<file path="src/rtl/keypad_scan_pkg.sv">
// Shared types and constants for the 4x4 keypad scanner and its tick generator.
// The optional auto-repeat feature is enabled by defining KEYPAD_REPEAT_EN.
package keypad_scan_pkg;

  typedef enum logic [1:0] {
    SCAN     = 2'd0,
    DEBOUNCE = 2'd1,
    PRESSED  = 2'd2,
    RELEASE  = 2'd3
  } kp_state_t;

  localparam logic [3:0] ROW_IDLE = 4'b1110;
  localparam logic [3:0] COL_NONE = 4'b1111;

  // Board legend: right-hand column carries the clock-setting controls.
  localparam logic [3:0] KEY_SET  = 4'd3;
  localparam logic [3:0] KEY_UP   = 4'd7;
  localparam logic [3:0] KEY_DOWN = 4'd11;
  localparam logic [3:0] KEY_MODE = 4'd15;

  // Lowest-numbered active-low column; caller guarantees at least one is low.
  function automatic logic [1:0] low_col(input logic [3:0] c);
    if (!c[0]) return 2'd0;
    if (!c[1]) return 2'd1;
    if (!c[2]) return 2'd2;
    return 2'd3;
  endfunction

  function automatic logic [3:0] row_drive(input logic [1:0] idx);
    case (idx)
      2'd0:    return ROW_IDLE;
      2'd1:    return {ROW_IDLE[2:0], ROW_IDLE[3]};
      2'd2:    return {ROW_IDLE[1:0], ROW_IDLE[3:2]};
      default: return {ROW_IDLE[0], ROW_IDLE[3:1]};
    endcase
  endfunction

endpackage

</file>
<file path="src/rtl/scan_tick_gen.sv">
// Free-running divider producing a one-cycle tick every SCAN_DIV enabled clocks.
module scan_tick_gen #(
  parameter int SCAN_DIV = 1000
) (
  input  logic clk,
  input  logic cr,
  input  logic en,
  output logic tick
);

  localparam int DW = (SCAN_DIV > 1) ? $clog2(SCAN_DIV) : 1;
  localparam logic [DW-1:0] LAST = DW'(SCAN_DIV - 1);

  logic [DW-1:0] div_cnt;

  assign tick = en && (div_cnt == LAST);

  always_ff @(posedge clk or negedge cr)
    if (!cr)     div_cnt <= '0;
    else if (en) div_cnt <= tick ? '0 : div_cnt + DW'(1);

endmodule

</file>
<file path="src/rtl/keypad_scan.sv">
// 4x4 matrix keypad scanner: row drive, column sync, debounce, key code + strobe.
// Define KEYPAD_REPEAT_EN to add hold-to-repeat strobes.
module keypad_scan
  import keypad_scan_pkg::*;
#(
  parameter int SCAN_DIV       = 1000,
  parameter int DEBOUNCE_SCANS = 4,
  parameter int REPEAT_DELAY   = 200,
  parameter int REPEAT_RATE    = 50
) (
  input  logic       clk,
  input  logic       cr,
  input  logic       en,
  input  logic [3:0] col,
  output logic [3:0] row,
  output logic [3:0] key_code,
  output logic       key_valid,
  output logic       key_held
);

  localparam int CW = $clog2(DEBOUNCE_SCANS + 1);

  logic [3:0]    col_s1, col_s2;
  logic          tick;
  kp_state_t     state, state_n;
  logic [1:0]    row_idx, row_idx_n;
  logic [1:0]    cap_c, cap_c_n;
  logic [CW-1:0] cnt, cnt_n, cnt_inc;
  logic [3:0]    code_n;
  logic          held_n, kv_q, kv_n;
  logic          col_hit, confirm, rel_done;

  always_ff @(posedge clk or negedge cr)
    if (!cr) begin
      col_s1 <= COL_NONE;
      col_s2 <= COL_NONE;
    end else begin
      col_s1 <= col;
      col_s2 <= col_s1;
    end

  scan_tick_gen #(.SCAN_DIV(SCAN_DIV)) u_tick (
    .clk  (clk),
    .cr   (cr),
    .en   (en),
    .tick (tick)
  );

`ifdef KEYPAD_REPEAT_EN
  localparam int RMAX = (REPEAT_DELAY > REPEAT_RATE) ? REPEAT_DELAY : REPEAT_RATE;
  localparam int RW   = $clog2(RMAX + 1);
  logic [RW-1:0] rpt_cnt, rpt_cnt_n, rpt_inc;
  logic          rpt_armed, rpt_armed_n;

  always_ff @(posedge clk or negedge cr)
    if (!cr) begin
      rpt_cnt   <= '0;
      rpt_armed <= 1'b0;
    end else begin
      rpt_cnt   <= rpt_cnt_n;
      rpt_armed <= rpt_armed_n;
    end
`endif

  always_comb begin
    state_n   = state;
    row_idx_n = row_idx;
    cap_c_n   = cap_c;
    cnt_n     = cnt;
    code_n    = key_code;
    held_n    = key_held;
    kv_n      = 1'b0;
    confirm   = 1'b0;
    rel_done  = 1'b0;
    cnt_inc   = cnt + CW'(1);
    col_hit   = !col_s2[cap_c];
`ifdef KEYPAD_REPEAT_EN
    rpt_cnt_n   = rpt_cnt;
    rpt_armed_n = rpt_armed;
    rpt_inc     = rpt_cnt + RW'(1);
`endif
    if (tick) begin
      unique case (state)
        SCAN:
          if (col_s2 != COL_NONE) begin
            cap_c_n = low_col(col_s2);
            cnt_n   = CW'(1);
            if (DEBOUNCE_SCANS == 1) confirm = 1'b1;
            else                     state_n = DEBOUNCE;
          end else begin
            row_idx_n = row_idx + 2'd1;
          end
        DEBOUNCE:
          if (col_hit) begin
            cnt_n = cnt_inc;
            if (cnt_inc == CW'(DEBOUNCE_SCANS)) confirm = 1'b1;
          end else begin
            state_n   = SCAN;
            row_idx_n = row_idx + 2'd1;
          end
        PRESSED:
          if (!col_hit) begin
            cnt_n = CW'(1);
            if (DEBOUNCE_SCANS == 1) rel_done = 1'b1;
            else                     state_n  = RELEASE;
          end else begin
`ifdef KEYPAD_REPEAT_EN
            // First repeat waits REPEAT_DELAY ticks, later ones REPEAT_RATE.
            if (rpt_inc == (rpt_armed ? RW'(REPEAT_RATE) : RW'(REPEAT_DELAY))) begin
              kv_n        = 1'b1;
              rpt_cnt_n   = '0;
              rpt_armed_n = 1'b1;
            end else begin
              rpt_cnt_n = rpt_inc;
            end
`endif
          end
        RELEASE:
          if (!col_hit) begin
            cnt_n = cnt_inc;
            if (cnt_inc == CW'(DEBOUNCE_SCANS)) rel_done = 1'b1;
          end else begin
            state_n = PRESSED;
          end
      endcase
    end
    if (confirm) begin
      state_n = PRESSED;
      code_n  = {row_idx, cap_c_n};
      held_n  = 1'b1;
      kv_n    = 1'b1;
    end
    if (rel_done) begin
      state_n   = SCAN;
      held_n    = 1'b0;
      row_idx_n = row_idx + 2'd1;
    end
`ifdef KEYPAD_REPEAT_EN
    if (state_n != PRESSED || confirm) begin
      rpt_cnt_n   = '0;
      rpt_armed_n = 1'b0;
    end
`endif
  end

  always_ff @(posedge clk or negedge cr)
    if (!cr) begin
      state    <= SCAN;
      row_idx  <= '0;
      cap_c    <= '0;
      cnt      <= '0;
      key_code <= '0;
      key_held <= 1'b0;
      kv_q     <= 1'b0;
    end else begin
      state    <= state_n;
      row_idx  <= row_idx_n;
      cap_c    <= cap_c_n;
      cnt      <= cnt_n;
      key_code <= code_n;
      key_held <= held_n;
      kv_q     <= kv_n;
    end

  assign row       = row_drive(row_idx);
  assign key_valid = kv_q & en;

endmodule
</file>
<file path="config.mk">
export PLATFORM = asap7
export DESIGN_NAME = keypad_scan
export DESIGN_NICKNAME = d
export VERILOG_FILES = /design/src/rtl/keypad_scan_pkg.sv /design/src/rtl/scan_tick_gen.sv /design/src/rtl/keypad_scan.sv
export SDC_FILE = /design/constraint.sdc
export NUM_CORES = 1
export LEC_CHECK = 0
export BUFFER_PORTS_ARGS = -buffer_cell BUFx2_ASAP7_75t_R
export CORE_UTILIZATION = 25
export CORNER = TC
export CTS_CLUSTER_SIZE = 8
export DETAILED_ROUTE_END_ITERATION = 16
export GPL_ROUTABILITY_DRIVEN = 0
export PLACE_DENSITY = 0.46
export SETUP_SLACK_MARGIN = 2.0
export SLEW_MARGIN = 40
export SYNTH_ARGS = -nofsm -noshare
export SYNTH_HDL_FRONTEND = slang
export SYNTH_HIERARCHICAL = 1
export SYNTH_MINIMUM_KEEP_SIZE = 0
export SYNTH_SLANG_ARGS = --single-unit
</file>
<file path="constraint.sdc">
# times in ps, capacitances in fF
create_clock -name clk -period 350 [get_ports clk]
set_clock_uncertainty 15 [all_clocks]
set_input_delay 70 -clock clk [delete_from_list [all_inputs] [get_ports clk]]
set_output_delay 70 -clock clk [all_outputs]
set_load 2 [all_outputs]
</file>
# Yosys cells after proc, flatten, opt, wreduce, memory -nomap -nowiden
# Index checks and enable logic that the tools add are counted.
# classes
add_sub_neg	3
order_cmp	1
n_eq_ne	18
mux	56
n_bitwise	1
reduce_logical	10
# ops
op	count
$mux W2	20
$mux W1	26
$ne A4 B4 Y1 const B	5
$mux W3	4
$pmux W3 S4	1
$pmux W4 S3	1
$add A10 B1 Y10 const B	1
$eq A10 B10 Y1 const B	1
$mux W10	1
$reduce_and A5 Y1	2
$ne A2 B2 Y1 const B	4
$pmux W2 S4	1
$eq A2 B2 Y1 const B	3
$ne A3 B3 Y1 const B	2
$reduce_bool A3 Y1	2
$eq A2 B1 Y1 const B	2
$logic_not A2 Y1	2
$pmux W2 S2	1
$reduce_and A4 Y1	1
$reduce_bool A2 Y1	2
$add A3 B1 Y3 const B	1
$eq A3 B3 Y1 const B	1
$lt A2 B3 Y1 const B	1
$add A2 B1 Y2 const B	1
other kinds (3)	3
# word_totals
reg_bits	33
inputBits	7
output_inout_bits	10
elab_cells	99

# Longest topological paths before layout
# Gate-level depths: netlist of run 1.
# logic_depth
ltp_word	19
ltp_mapped	11
mapped_depth_nobuf	9

# Cells and area by module
# The synthesis of run 1 kept the hierarchy.
# modules_own_cells
module	n_inst	cells_per_inst	area_per_inst_um2	seq_area_each_um2
keypad_scan	1	122	18.108	8.719
scan_tick_gen	1	47	7.450	3.791

# Worst setup path before layout of run 1
# OpenSTA, ideal clock, no wires.
# synth_path
kind	input to register
start	input en
end	register key_code[0]
setup_ps	8.4
t_arrival_ps	360.1
required_time_ps	326.6
slack_ps	-33.5
stages	11
n_path_buf	2
cell_sequence	INVx1 OR4x1 OR3x1 INVx1 BUFx6f INVx2 OR5x1 OR4x1 BUFx6f AND2x4 AO21x2
# synth_between
elab_chain_len	2
word_cells_on_any_way	3
cone_classes	mux (2); reduce/logical (1)
# synth_lines
element	line_no	rtl
start: declaration	keypad_scan.sv:13	input logic en,
$logic_and A1 B1 Y1 *	scan_tick_gen.sv:16	assign tick = en && (div_cnt == LAST);
named net tick	keypad_scan.sv:24	logic tick;
$mux W2 / $mux W1 (equally long branches)	keypad_scan.sv:82	if (tick) begin
end signal: assignment	keypad_scan.sv:160	key_code <= code_n;
end: declaration	keypad_scan.sv:16	output logic [3:0] key_code,
# The timed path passes the listed nets; every way through them passes the cells marked *.
# A chain may end at the register's enable or synchronous reset.

# Final worst setup path of run 1
# layout_path
start	register u_tick.div_cnt[4]
end	register key_code[0]
# layout_between
elab_chain_len	3
word_cells_on_any_way	4
cone_classes	eq/ne (1); mux (2); reduce/logical (1)
# layout_lines
element	line_no	rtl
start: declaration	scan_tick_gen.sv:14	logic [DW-1:0] div_cnt;
start signal: assignment	scan_tick_gen.sv:20	else if (en) div_cnt <= tick ? '0 : div_cnt + DW'(1);
$eq A10 B10 Y1	scan_tick_gen.sv:16	
$logic_and A1 B1 Y1	scan_tick_gen.sv:16	
named net tick	keypad_scan.sv:24	
$mux W1	keypad_scan.sv:82	
named net confirm	keypad_scan.sv:31	logic col_hit, confirm, rel_done;
# The timed path passes the listed nets, and every way through them passes these cells.

==> flow_summary.rst, run 1 <==
.. list-table::
   :header-rows: 1

   * - Metric
     - Value
   * - Number of cells produced by synthesis
     - 169
   * - Placed instance area
     - 31.13 um^2
   * - DPL Wire Length
     - 320 um
   * - Nature of the critical path endpoint
     - flip-flop
   * - Unique masters post-synth
     - 36
   * - Layout net count
     - 249
   * - Per-cell routed wire length
     - 1.356 um
   * - Global-route wire length before repair
     - 705 um
   * - CP Class
     - reg2reg
   * - Highest-count cells in the layout ignoring fill and taps
     - DFFASRHQNx1_ASAP7_75t_R (33), TIEHIx1_ASAP7_75t_R (33), BUFx2_ASAP7_75t_R (25), INVx1_ASAP7_75t_R (24), BUFx3_ASAP7_75t_R (21)
   * - Achievable frequency
     - 2824 MHz
   * - Data arrival time at the worst-slack endpoint
     - 376 ps
   * - TritonCTS sink count
     - 33
   * - Worst hold path startpoint
     - col[0]
   * - Clk slew on worst S/H paths
     - 34 ps
   * - Least-Margin Pin Slew
     - 160.7 ps
   * - Cell Pwr Density
     - 8300 nW/um^2
   * - Setup violators final
     - 5
   * - Final hold viol count
     - 0
   * - Count of H-tree levels built during CTS
     - 2
   * - RSZ-0062 raised after global routing
     - true
   * - M2 wire length
     - 184 um
   * - Detailed-route DRC error count
     - 0
   * - Via count of the first global-routing pass
     - 1529
   * - Ys Warns
     - 33
   * - Sequential cell area fraction in the yosys report
     - 48.94%
   * - Slew Limit Fails
     - 0
   * - Number of optimization iterations in the first detailed-route pass
     - 2
   * - Width of the die
     - 12.11 um
   * - CTS tree
     - built
   * - Fraction of final layout cells with drive strength greater than 1
     - 43.21%
   * - Leakage power figure
     - 24.91 nW
   * - Average via count per standard cell
     - 5.394
   * - Worst-skew pair later-pin latency
     - 52 ps
   * - Antenna viol nets, final
     - 0
   * - Worst Path Required
     - 372 ps
   * - Fraction of the cycle the final worst path needs
     - 101.2%
   * - IO Port Bufs
     - 16
   * - DRC violation total after the first TritonRoute iteration
     - 27
   * - Worst hold slack across all endpoints
     - 13.79 ps
   * - Overall routed net length
     - 430 um
   * - Largest net degree at the start of global routing
     - 34
   * - Startpoint of the most critical register-to-register path
     - u_tick/div_cnt[4]
   * - Worst max-slew margin expressed relative to the limit
     - 49.79%
   * - Worst hold path cell count
     - 2
   * - Hold-critical path endpoint
     - col_s1[0]
   * - Placed cell count
     - 302
   * - Growth of design area from synthesis to finish
     - 27.55%
   * - Outcome
     - finished, violations left
   * - Max-cap violations
     - 0
   * - Die area
     - 146.7 um^2
   * - Crit-path max FO
     - 7
   * - Peak ir drop on the vdd network
     - 0.002725 V
   * - Core box area
     - 100.3 um^2
   * - Worst Hold Class
     - in2reg
   * - Final Cell Area
     - 32.60 um^2
   * - Vert. Die Dim
     - 12.11 um
   * - Routed wire length on M3
     - 215 um
   * - Number of fill cells
     - 492
   * - Fin cells
     - 317
   * - Endpoint of the most critical register-to-register path
     - key_code[0]
   * - Startpoint kind of the worst setup timing path
     - flip-flop
   * - Total congestion overflow after global routing
     - 0
   * - Number of antenna repair diodes
     - 0
   * - Cell area after synthesis
     - 25.56 um^2
   * - Final critical delay including setup and external delays
     - 354.2 ps
   * - Setup slack after layout
     - -4.165 ps
   * - Effective utilization at floorplan
     - 25.47%
   * - Number of core rows
     - 37
   * - Count of cells along the worst register-to-register path
     - 9
   * - Violations in the final reports
     - negative setup slack
   * - TritonCTS buffer count
     - 5
   * - Maximum buffer depth of the clock tree
     - 2
   * - Sum of M4 wire segment lengths after detailed routing
     - 20 um
   * - Setup slack on the worst flop-to-flop path
     - -4 ps
   * - Root cell of the clock tree
     - BUFx2_ASAP7_75t_R
   * - All-layer global routing usage
     - 3.662%
   * - Vias
     - 1710
   * - Number of flip-flops and latches in the synthesized netlist
     - 33
   * - Mean instance size in the synthesized netlist
     - 0.1512 um^2
   * - Number of top-level pins
     - 17
power breakdown:
| group | leakage (nW) | total, mW | switching (mW) | internal, mW |
|---|---|---|---|---|
| registers | 5.78 | 0.120 | 0.00968 | 0.111 |
| clock network | 0.759 | 0.0676 | 0.0410 | 0.0266 |
| logic | 18.4 | 0.0827 | 0.0349 | 0.0477 |
synth_stat cells:
| cell | count | area [um^2] |
|---|---|---|
| OR2x2_ASAP7_75t_R | 9 | 0.7873 |
| XNOR2x2_ASAP7_75t_R | 4 | 0.6415 |
| OR5x1_ASAP7_75t_R | 1 | 0.1166 |
| AOI22x1_ASAP7_75t_R | 1 | 0.1458 |
| OA21x2_ASAP7_75t_R | 13 | 1.327 |
| NOR2x1_ASAP7_75t_R | 3 | 0.2624 |
| OR4x1_ASAP7_75t_R | 6 | 0.6124 |
| TIEHIx1_ASAP7_75t_R | 2 | 0.08748 |
| DFFASRHQNx1_ASAP7_75t_R | 33 | 12.51 |
| OA22x2_ASAP7_75t_R | 1 | 0.1458 |
| AND3x1_ASAP7_75t_R | 6 | 0.5249 |
| XOR2x2_ASAP7_75t_R | 2 | 0.3208 |
| OR3x1_ASAP7_75t_R | 6 | 0.5249 |
| XNOR2x1_ASAP7_75t_R | 1 | 0.1750 |
| AND2x2_ASAP7_75t_R | 6 | 0.5249 |
| OA211x2_ASAP7_75t_R | 7 | 0.8165 |
| BUFx3_ASAP7_75t_R | 1 | 0.08748 |
| BUFx2_ASAP7_75t_R | 1 | 0.07290 |
| BUFx4f_ASAP7_75t_R | 1 | 0.1166 |
| INVx2_ASAP7_75t_R | 1 | 0.05832 |
| AO21x1_ASAP7_75t_R | 1 | 0.08748 |
| AOI221x1_ASAP7_75t_R | 1 | 0.2041 |
| OAI21x1_ASAP7_75t_R | 8 | 0.9331 |
| BUFx6f_ASAP7_75t_R | 3 | 0.4374 |
| AO221x1_ASAP7_75t_R | 4 | 0.5832 |
| NAND2x1_ASAP7_75t_R | 6 | 0.5249 |
| NAND2x2_ASAP7_75t_R | 1 | 0.1458 |
| AO21x2_ASAP7_75t_R | 2 | 0.2041 |
| AND3x2_ASAP7_75t_R | 1 | 0.1021 |
| INVx3_ASAP7_75t_R | 1 | 0.07290 |
| AOI21x1_ASAP7_75t_R | 5 | 0.5832 |
| NOR3x1_ASAP7_75t_R | 1 | 0.1604 |
| AND2x4_ASAP7_75t_R | 2 | 0.2916 |
| AND5x1_ASAP7_75t_R | 1 | 0.1166 |
| OR2x4_ASAP7_75t_R | 1 | 0.1166 |
| INVx1_ASAP7_75t_R | 26 | 1.137 |
worst max-delay path: stages (launching register included):
cell and delay, ps:
DFFASRHQNx1_ASAP7_75t_R 65, INVx1_ASAP7_75t_R 14, OR4x1_ASAP7_75t_R 45, OR3x1_ASAP7_75t_R 36
INVx2_ASAP7_75t_R 13, INVx2_ASAP7_75t_R 7, OR5x1_ASAP7_75t_R 40, OR4x2_ASAP7_75t_R 60
INVx3_ASAP7_75t_R 18, AO21x2_ASAP7_75t_R 23
per-layer routing:
| layer | part of all wire (%) | global-route usage, % |
|---|---|---|
| M3 | 50 | 7.048 |
| M7 | 0 | 0 |
| M4 | 4.7 | 1.324 |
| M2 | 43 | 8.600 |
| M5 | 2.3 | 0.9503 |
| M6 | 0 | 0 |
sequential cells by signal, summed over array words and instances (netlist names):
register and flops:
cnt 3, cap_c 2, col_s1 4, key_code 4
u_tick/div_cnt 10, state 2, col_s2 4, row_idx 2
kv_q 1, key_held 1
metrics by stage:
step	setup WS, ps	utilization, %	TNS [ps]	power [mW]
4_1_cts	-7.068	32.39	-29.70	0.2731
6_report	-4.165	32.49	-18.72	0.2706
3_5_place_dp	-31.90	31.02	-230.9	0.2056
2_1_floorplan	-15.42	-	-63.73	0.1768
3_3_place_gp	-28.13	31.02	-195.0	0.2053
5_1_grt	-11.77	32.49	-70.71	0.2808
layout make-up:
cell class | count | area (um^2) | area share, %
clock inverter | 2 | 0.1604 | 0.4919
tap | 74 | 2.158 | 6.619
inverter | 28 | 1.312 | 4.025
multi-input combinational | 100 | 11.18 | 34.30
sequential | 33 | 12.51 | 38.37
tie | 33 | 1.443 | 4.428
clock buffer | 6 | 0.5395 | 1.655
timing repair buffer | 41 | 3.295 | 10.11
worst max path at each step:
| stage | startpoint | end | slack [ps] | depth (start not counted) |
|---|---|---|---|---|
| after global routing | u_tick/div_cnt[4] | key_code[0] | -12 | 9 |
| final | u_tick/div_cnt[4] | key_code[0] | -4 | 9 |
| after global placement | en | key_held | -28 | 10 |
| after floorplan | u_tick/div_cnt[0] | key_code[0] | -15 | 10 |
| after CTS | u_tick/div_cnt[4] | key_code[2] | -7 | 9 |
| after detailed placement | en | key_held | -32 | 10 |
repair_timing:
action | CTS | global route
hold buffers | 4 | 0
setup buffers | 2 | 1
endpoints found under the hold margin | 4 | 0
resized for setup | 3 | 1
pin swaps | 4 | 4
cloned | 0 | 0
endpoints found under the setup margin | 8 | 8
cell families after synthesis:
| group | Yosys count | synth area share [%] |
|---|---|---|
| AOI/OAI and AO/OA | 43 | 19.68 |
| and+or+nand+nor | 50 | 18.82 |
| other | 2 | 0.3423 |
| buffers and inverters | 34 | 7.758 |
| DFF | 33 | 48.94 |
| xor gates and xnor gates | 7 | 4.450 |
No activity file was read; power rests on OpenSTA's default activity.
==> inputs of run 2 (changes only) <==
Settings changed: HOLD_SLACK_MARGIN set to 15.0.
==> flow_summary.rst, run 2 (synthesis gave the netlist of run 1 again) <==
.. list-table::
   :header-rows: 1

   * - Metric
     - Value
   * - Register name with the most flops
     - u_tick/div_cnt
   * - Routed wire length on M3
     - 216 um (+0.47%)
   * - M2 wire length
     - 184 um (unchanged)
   * - Setup Total Neg Slack
     - -19.43 ps (-0.7091 ps)
   * - Number of buffer and inverter instances along the worst setup path
     - 4 (unchanged)
   * - Final critical delay including setup and external delays
     - 354.3 ps (+0.1194 ps)
   * - Vias
     - 1730 (+1.2%)
   * - Maximum buffer depth of the clock tree
     - 2 (unchanged)
   * - Width of the die
     - 12.11 um (unchanged)
   * - Worst-skew pair later-pin latency
     - 52 ps (about the same)
   * - DPL Wire Length
     - 320 um (unchanged)
   * - Worst path slowest cell
     - DFFASRHQNx1_ASAP7_75t_R
   * - Nature of the critical path endpoint
     - flip-flop
   * - Max-cap violations
     - 0 (unchanged)
   * - CTS tree
     - built
   * - DRC violation total after the first TritonRoute iteration
     - 29 (+7.4%)
   * - Crit-path max FO
     - 7 (unchanged)
   * - Global-route wire length before repair
     - 710 um (+0.71%)
   * - TritonCTS buffer count
     - 5 (unchanged)
   * - Count of H-tree levels built during CTS
     - 2 (unchanged)
   * - Number of core rows
     - 37 (unchanged)
   * - Core box area
     - 100.3 um^2 (unchanged)
   * - Fraction of the cycle the final worst path needs
     - 101.2% (about the same)
   * - Highest-count cells in the layout ignoring fill and taps
     - DFFASRHQNx1_ASAP7_75t_R (33), TIEHIx1_ASAP7_75t_R (33), BUFx2_ASAP7_75t_R (29), INVx1_ASAP7_75t_R (24), BUFx3_ASAP7_75t_R (21)
   * - Cell with the most instances on the worst path
     - INVx2_ASAP7_75t_R
   * - Via count of the first global-routing pass
     - 1547 (+1.2%)
   * - Largest delay share family, worst path
     - simple AND/OR/NAND/NOR gates
   * - Number of optimization iterations in the first detailed-route pass
     - 2 (unchanged)
   * - Worst Path Required
     - 372 ps (about the same)
   * - Root cell of the clock tree
     - BUFx2_ASAP7_75t_R
   * - Final hold viol count
     - 0 (unchanged)
   * - Data arrival time at the worst-slack endpoint
     - 376 ps (about the same)
   * - Largest net degree at the start of global routing
     - 34 (unchanged)
   * - Average via count per standard cell
     - 5.389 (about the same)
   * - Least-Margin Pin Slew
     - 160.2 ps (-0.4355 ps)
   * - Worst path cell trace
     - INVx1 -> OR4x1 -> OR3x1 -> INVx2 -> INVx2 -> OR5x1 -> OR4x2 -> INVx3 -> AO21x2
   * - Final Cell Area
     - 32.89 um^2 (+0.89%)
   * - TritonCTS sink count
     - 33 (unchanged)
   * - RSZ-0062 raised after global routing
     - true
   * - Worst max-slew margin expressed relative to the limit
     - 49.93% (+0.14 points)
   * - Leakage power figure
     - 25.19 nW (+1.1%)
   * - Slew Limit Fails
     - 0 (unchanged)
   * - All-layer global routing usage
     - 3.681% (+0.019 points)
   * - Overall Power
     - 0.2712 mW (+0.23%)
   * - Sw frac
     - 31.57% (-0.048 points)
   * - Clk slew on worst S/H paths
     - 34 ps (about the same)
   * - Layout net count
     - 253 (+1.6%)
   * - Sequential fraction of design power
     - 44.4% (about the same)
   * - Net switching power
     - 0.08562 mW (about the same)
   * - Setup violators final
     - 5 (unchanged)
   * - Fraction of final layout cells with drive strength greater than 1
     - 44.13% (+0.92 points)
   * - Vert. Die Dim
     - 12.11 um (unchanged)
   * - Placed instance area
     - 31.13 um^2 (unchanged)
   * - Combinational fraction of design power
     - 30.7% (+0.2 points)
   * - Growth of design area from synthesis to finish
     - 28.69%
   * - Worst Hold Class
     - in2async
   * - Worst path max stage delay
     - 65 ps (about the same)
   * - Number of antenna repair diodes
     - 0 (unchanged)
   * - Cell Pwr Density
     - 8246 nW/um^2 (-0.65%)
   * - Detailed-route DRC error count
     - 0 (unchanged)
   * - IO Port Bufs
     - 16 (unchanged)
   * - CP Class
     - reg2reg
   * - Setup slack after layout
     - -4.285 ps (-0.1194 ps)
   * - Achievable frequency
     - 2823 MHz (about the same)
   * - Antenna viol nets, final
     - 0 (unchanged)
   * - Outcome
     - finished, violations left
   * - Fin util
     - 32.78% (+0.29 points)
   * - Effective utilization at floorplan
     - 25.47% (unchanged)
   * - Sum of M4 wire segment lengths after detailed routing
     - 21 um (+5.0%)
   * - Flip-flop count of the largest register after layout
     - 10 (unchanged)
   * - Peak ir drop on the vdd network
     - 0.002725 V (about the same)
   * - Internal power
     - 0.1856 mW (+0.30%)
   * - Per-cell routed wire length
     - 1.346 um (-0.79%)
   * - Violations in the final reports
     - negative setup slack
   * - Die area
     - 146.7 um^2 (unchanged)
   * - Clock network fraction of total power
     - 24.9% (about the same)
   * - Startpoint kind of the worst setup timing path
     - flip-flop
   * - Total congestion overflow after global routing
     - 0 (unchanged)
   * - Number of top-level pins
     - 17 (unchanged)
   * - Overall routed net length
     - 432 um (+0.47%)
run 2: timing repair:
item / CTS / global route
hold buffers: 8 / 0
endpoints found under the setup margin: 8 / 8
pin swaps: 4 / 4
hold endpoints to repair: 4 / 0
resized for setup: 3 / 1
setup buffers: 2 / 1
run 2: power by group through the flow:
stage | logic, mW | clock network (mW) | registers, mW
after detailed placement | 0.0818 | 0 | 0.124
after global routing | 0.0879 | 0.0719 | 0.122
after global placement | 0.0816 | 0 | 0.124
after floorplan | 0.0472 | 0 | 0.130
after CTS | 0.0838 | 0.0693 | 0.121
final | 0.0834 | 0.0675 | 0.120
run 2: stage by stage:
stage | setup slack (ps) | hold slack [ps] | std cells
after floorplan | -15.42 | 28.33 | 200
after global placement | -28.13 | 31.87 | 302
after detailed placement | -31.90 | 31.91 | 302
after CTS | -7.068 | 27.73 | 320
after global routing | -11.77 | 26.07 | 321
final | -4.285 | 26.78 | 321
run 2: final cells by class:
type | instances | area [um^2]
flip-flops and latches | 33 | 12.51
tie cells | 33 | 1.443
repair buffers | 45 | 3.587
fillers | 495 | 67.45
well taps | 74 | 2.158
clock inverters | 2 | 0.1604
clock buffers | 6 | 0.5395
multi-input cells | 100 | 11.18
inverters | 28 | 1.312
run 2: worst paths after layout:
check	to	slack, ps	cells after the start	startpoint
hold / removal	cnt[1]	27	1	cr
max in group asynchronous	col_s1[0]	221	1	cr
hold reg to reg	col_s2[3]	30	1	col_s1[3]
setup reg to reg	key_code[0]	-4	9	u_tick/div_cnt[4]
min in group clk	col_s2[3]	30	1	col_s1[3]
setup / recovery	key_code[0]	-4	9	u_tick/div_cnt[4]
run 2: routing by layer:
layer / part of all wire [%] / vias to the layer above / track usage [%]
M4: 4.9 / 17 / 1.324
M7: 0 / - / 0
M1: - / 684 / -
M6: 0 / 0 / 0
M5: 2.3 / 0 / 0.9503
M2: 43 / 966 / 8.649
M3: 50 / 63 / 7.090
run 2: worst register-to-register path, delay by kind of cell, from the launching register on:
| kind | cells | stage delay [ps] |
|---|---|---|
| buf+inv | 4 | 54 |
| simple gates | 4 | 182 |
| flops | 1 | 65 |
| compound gates | 1 | 23 |
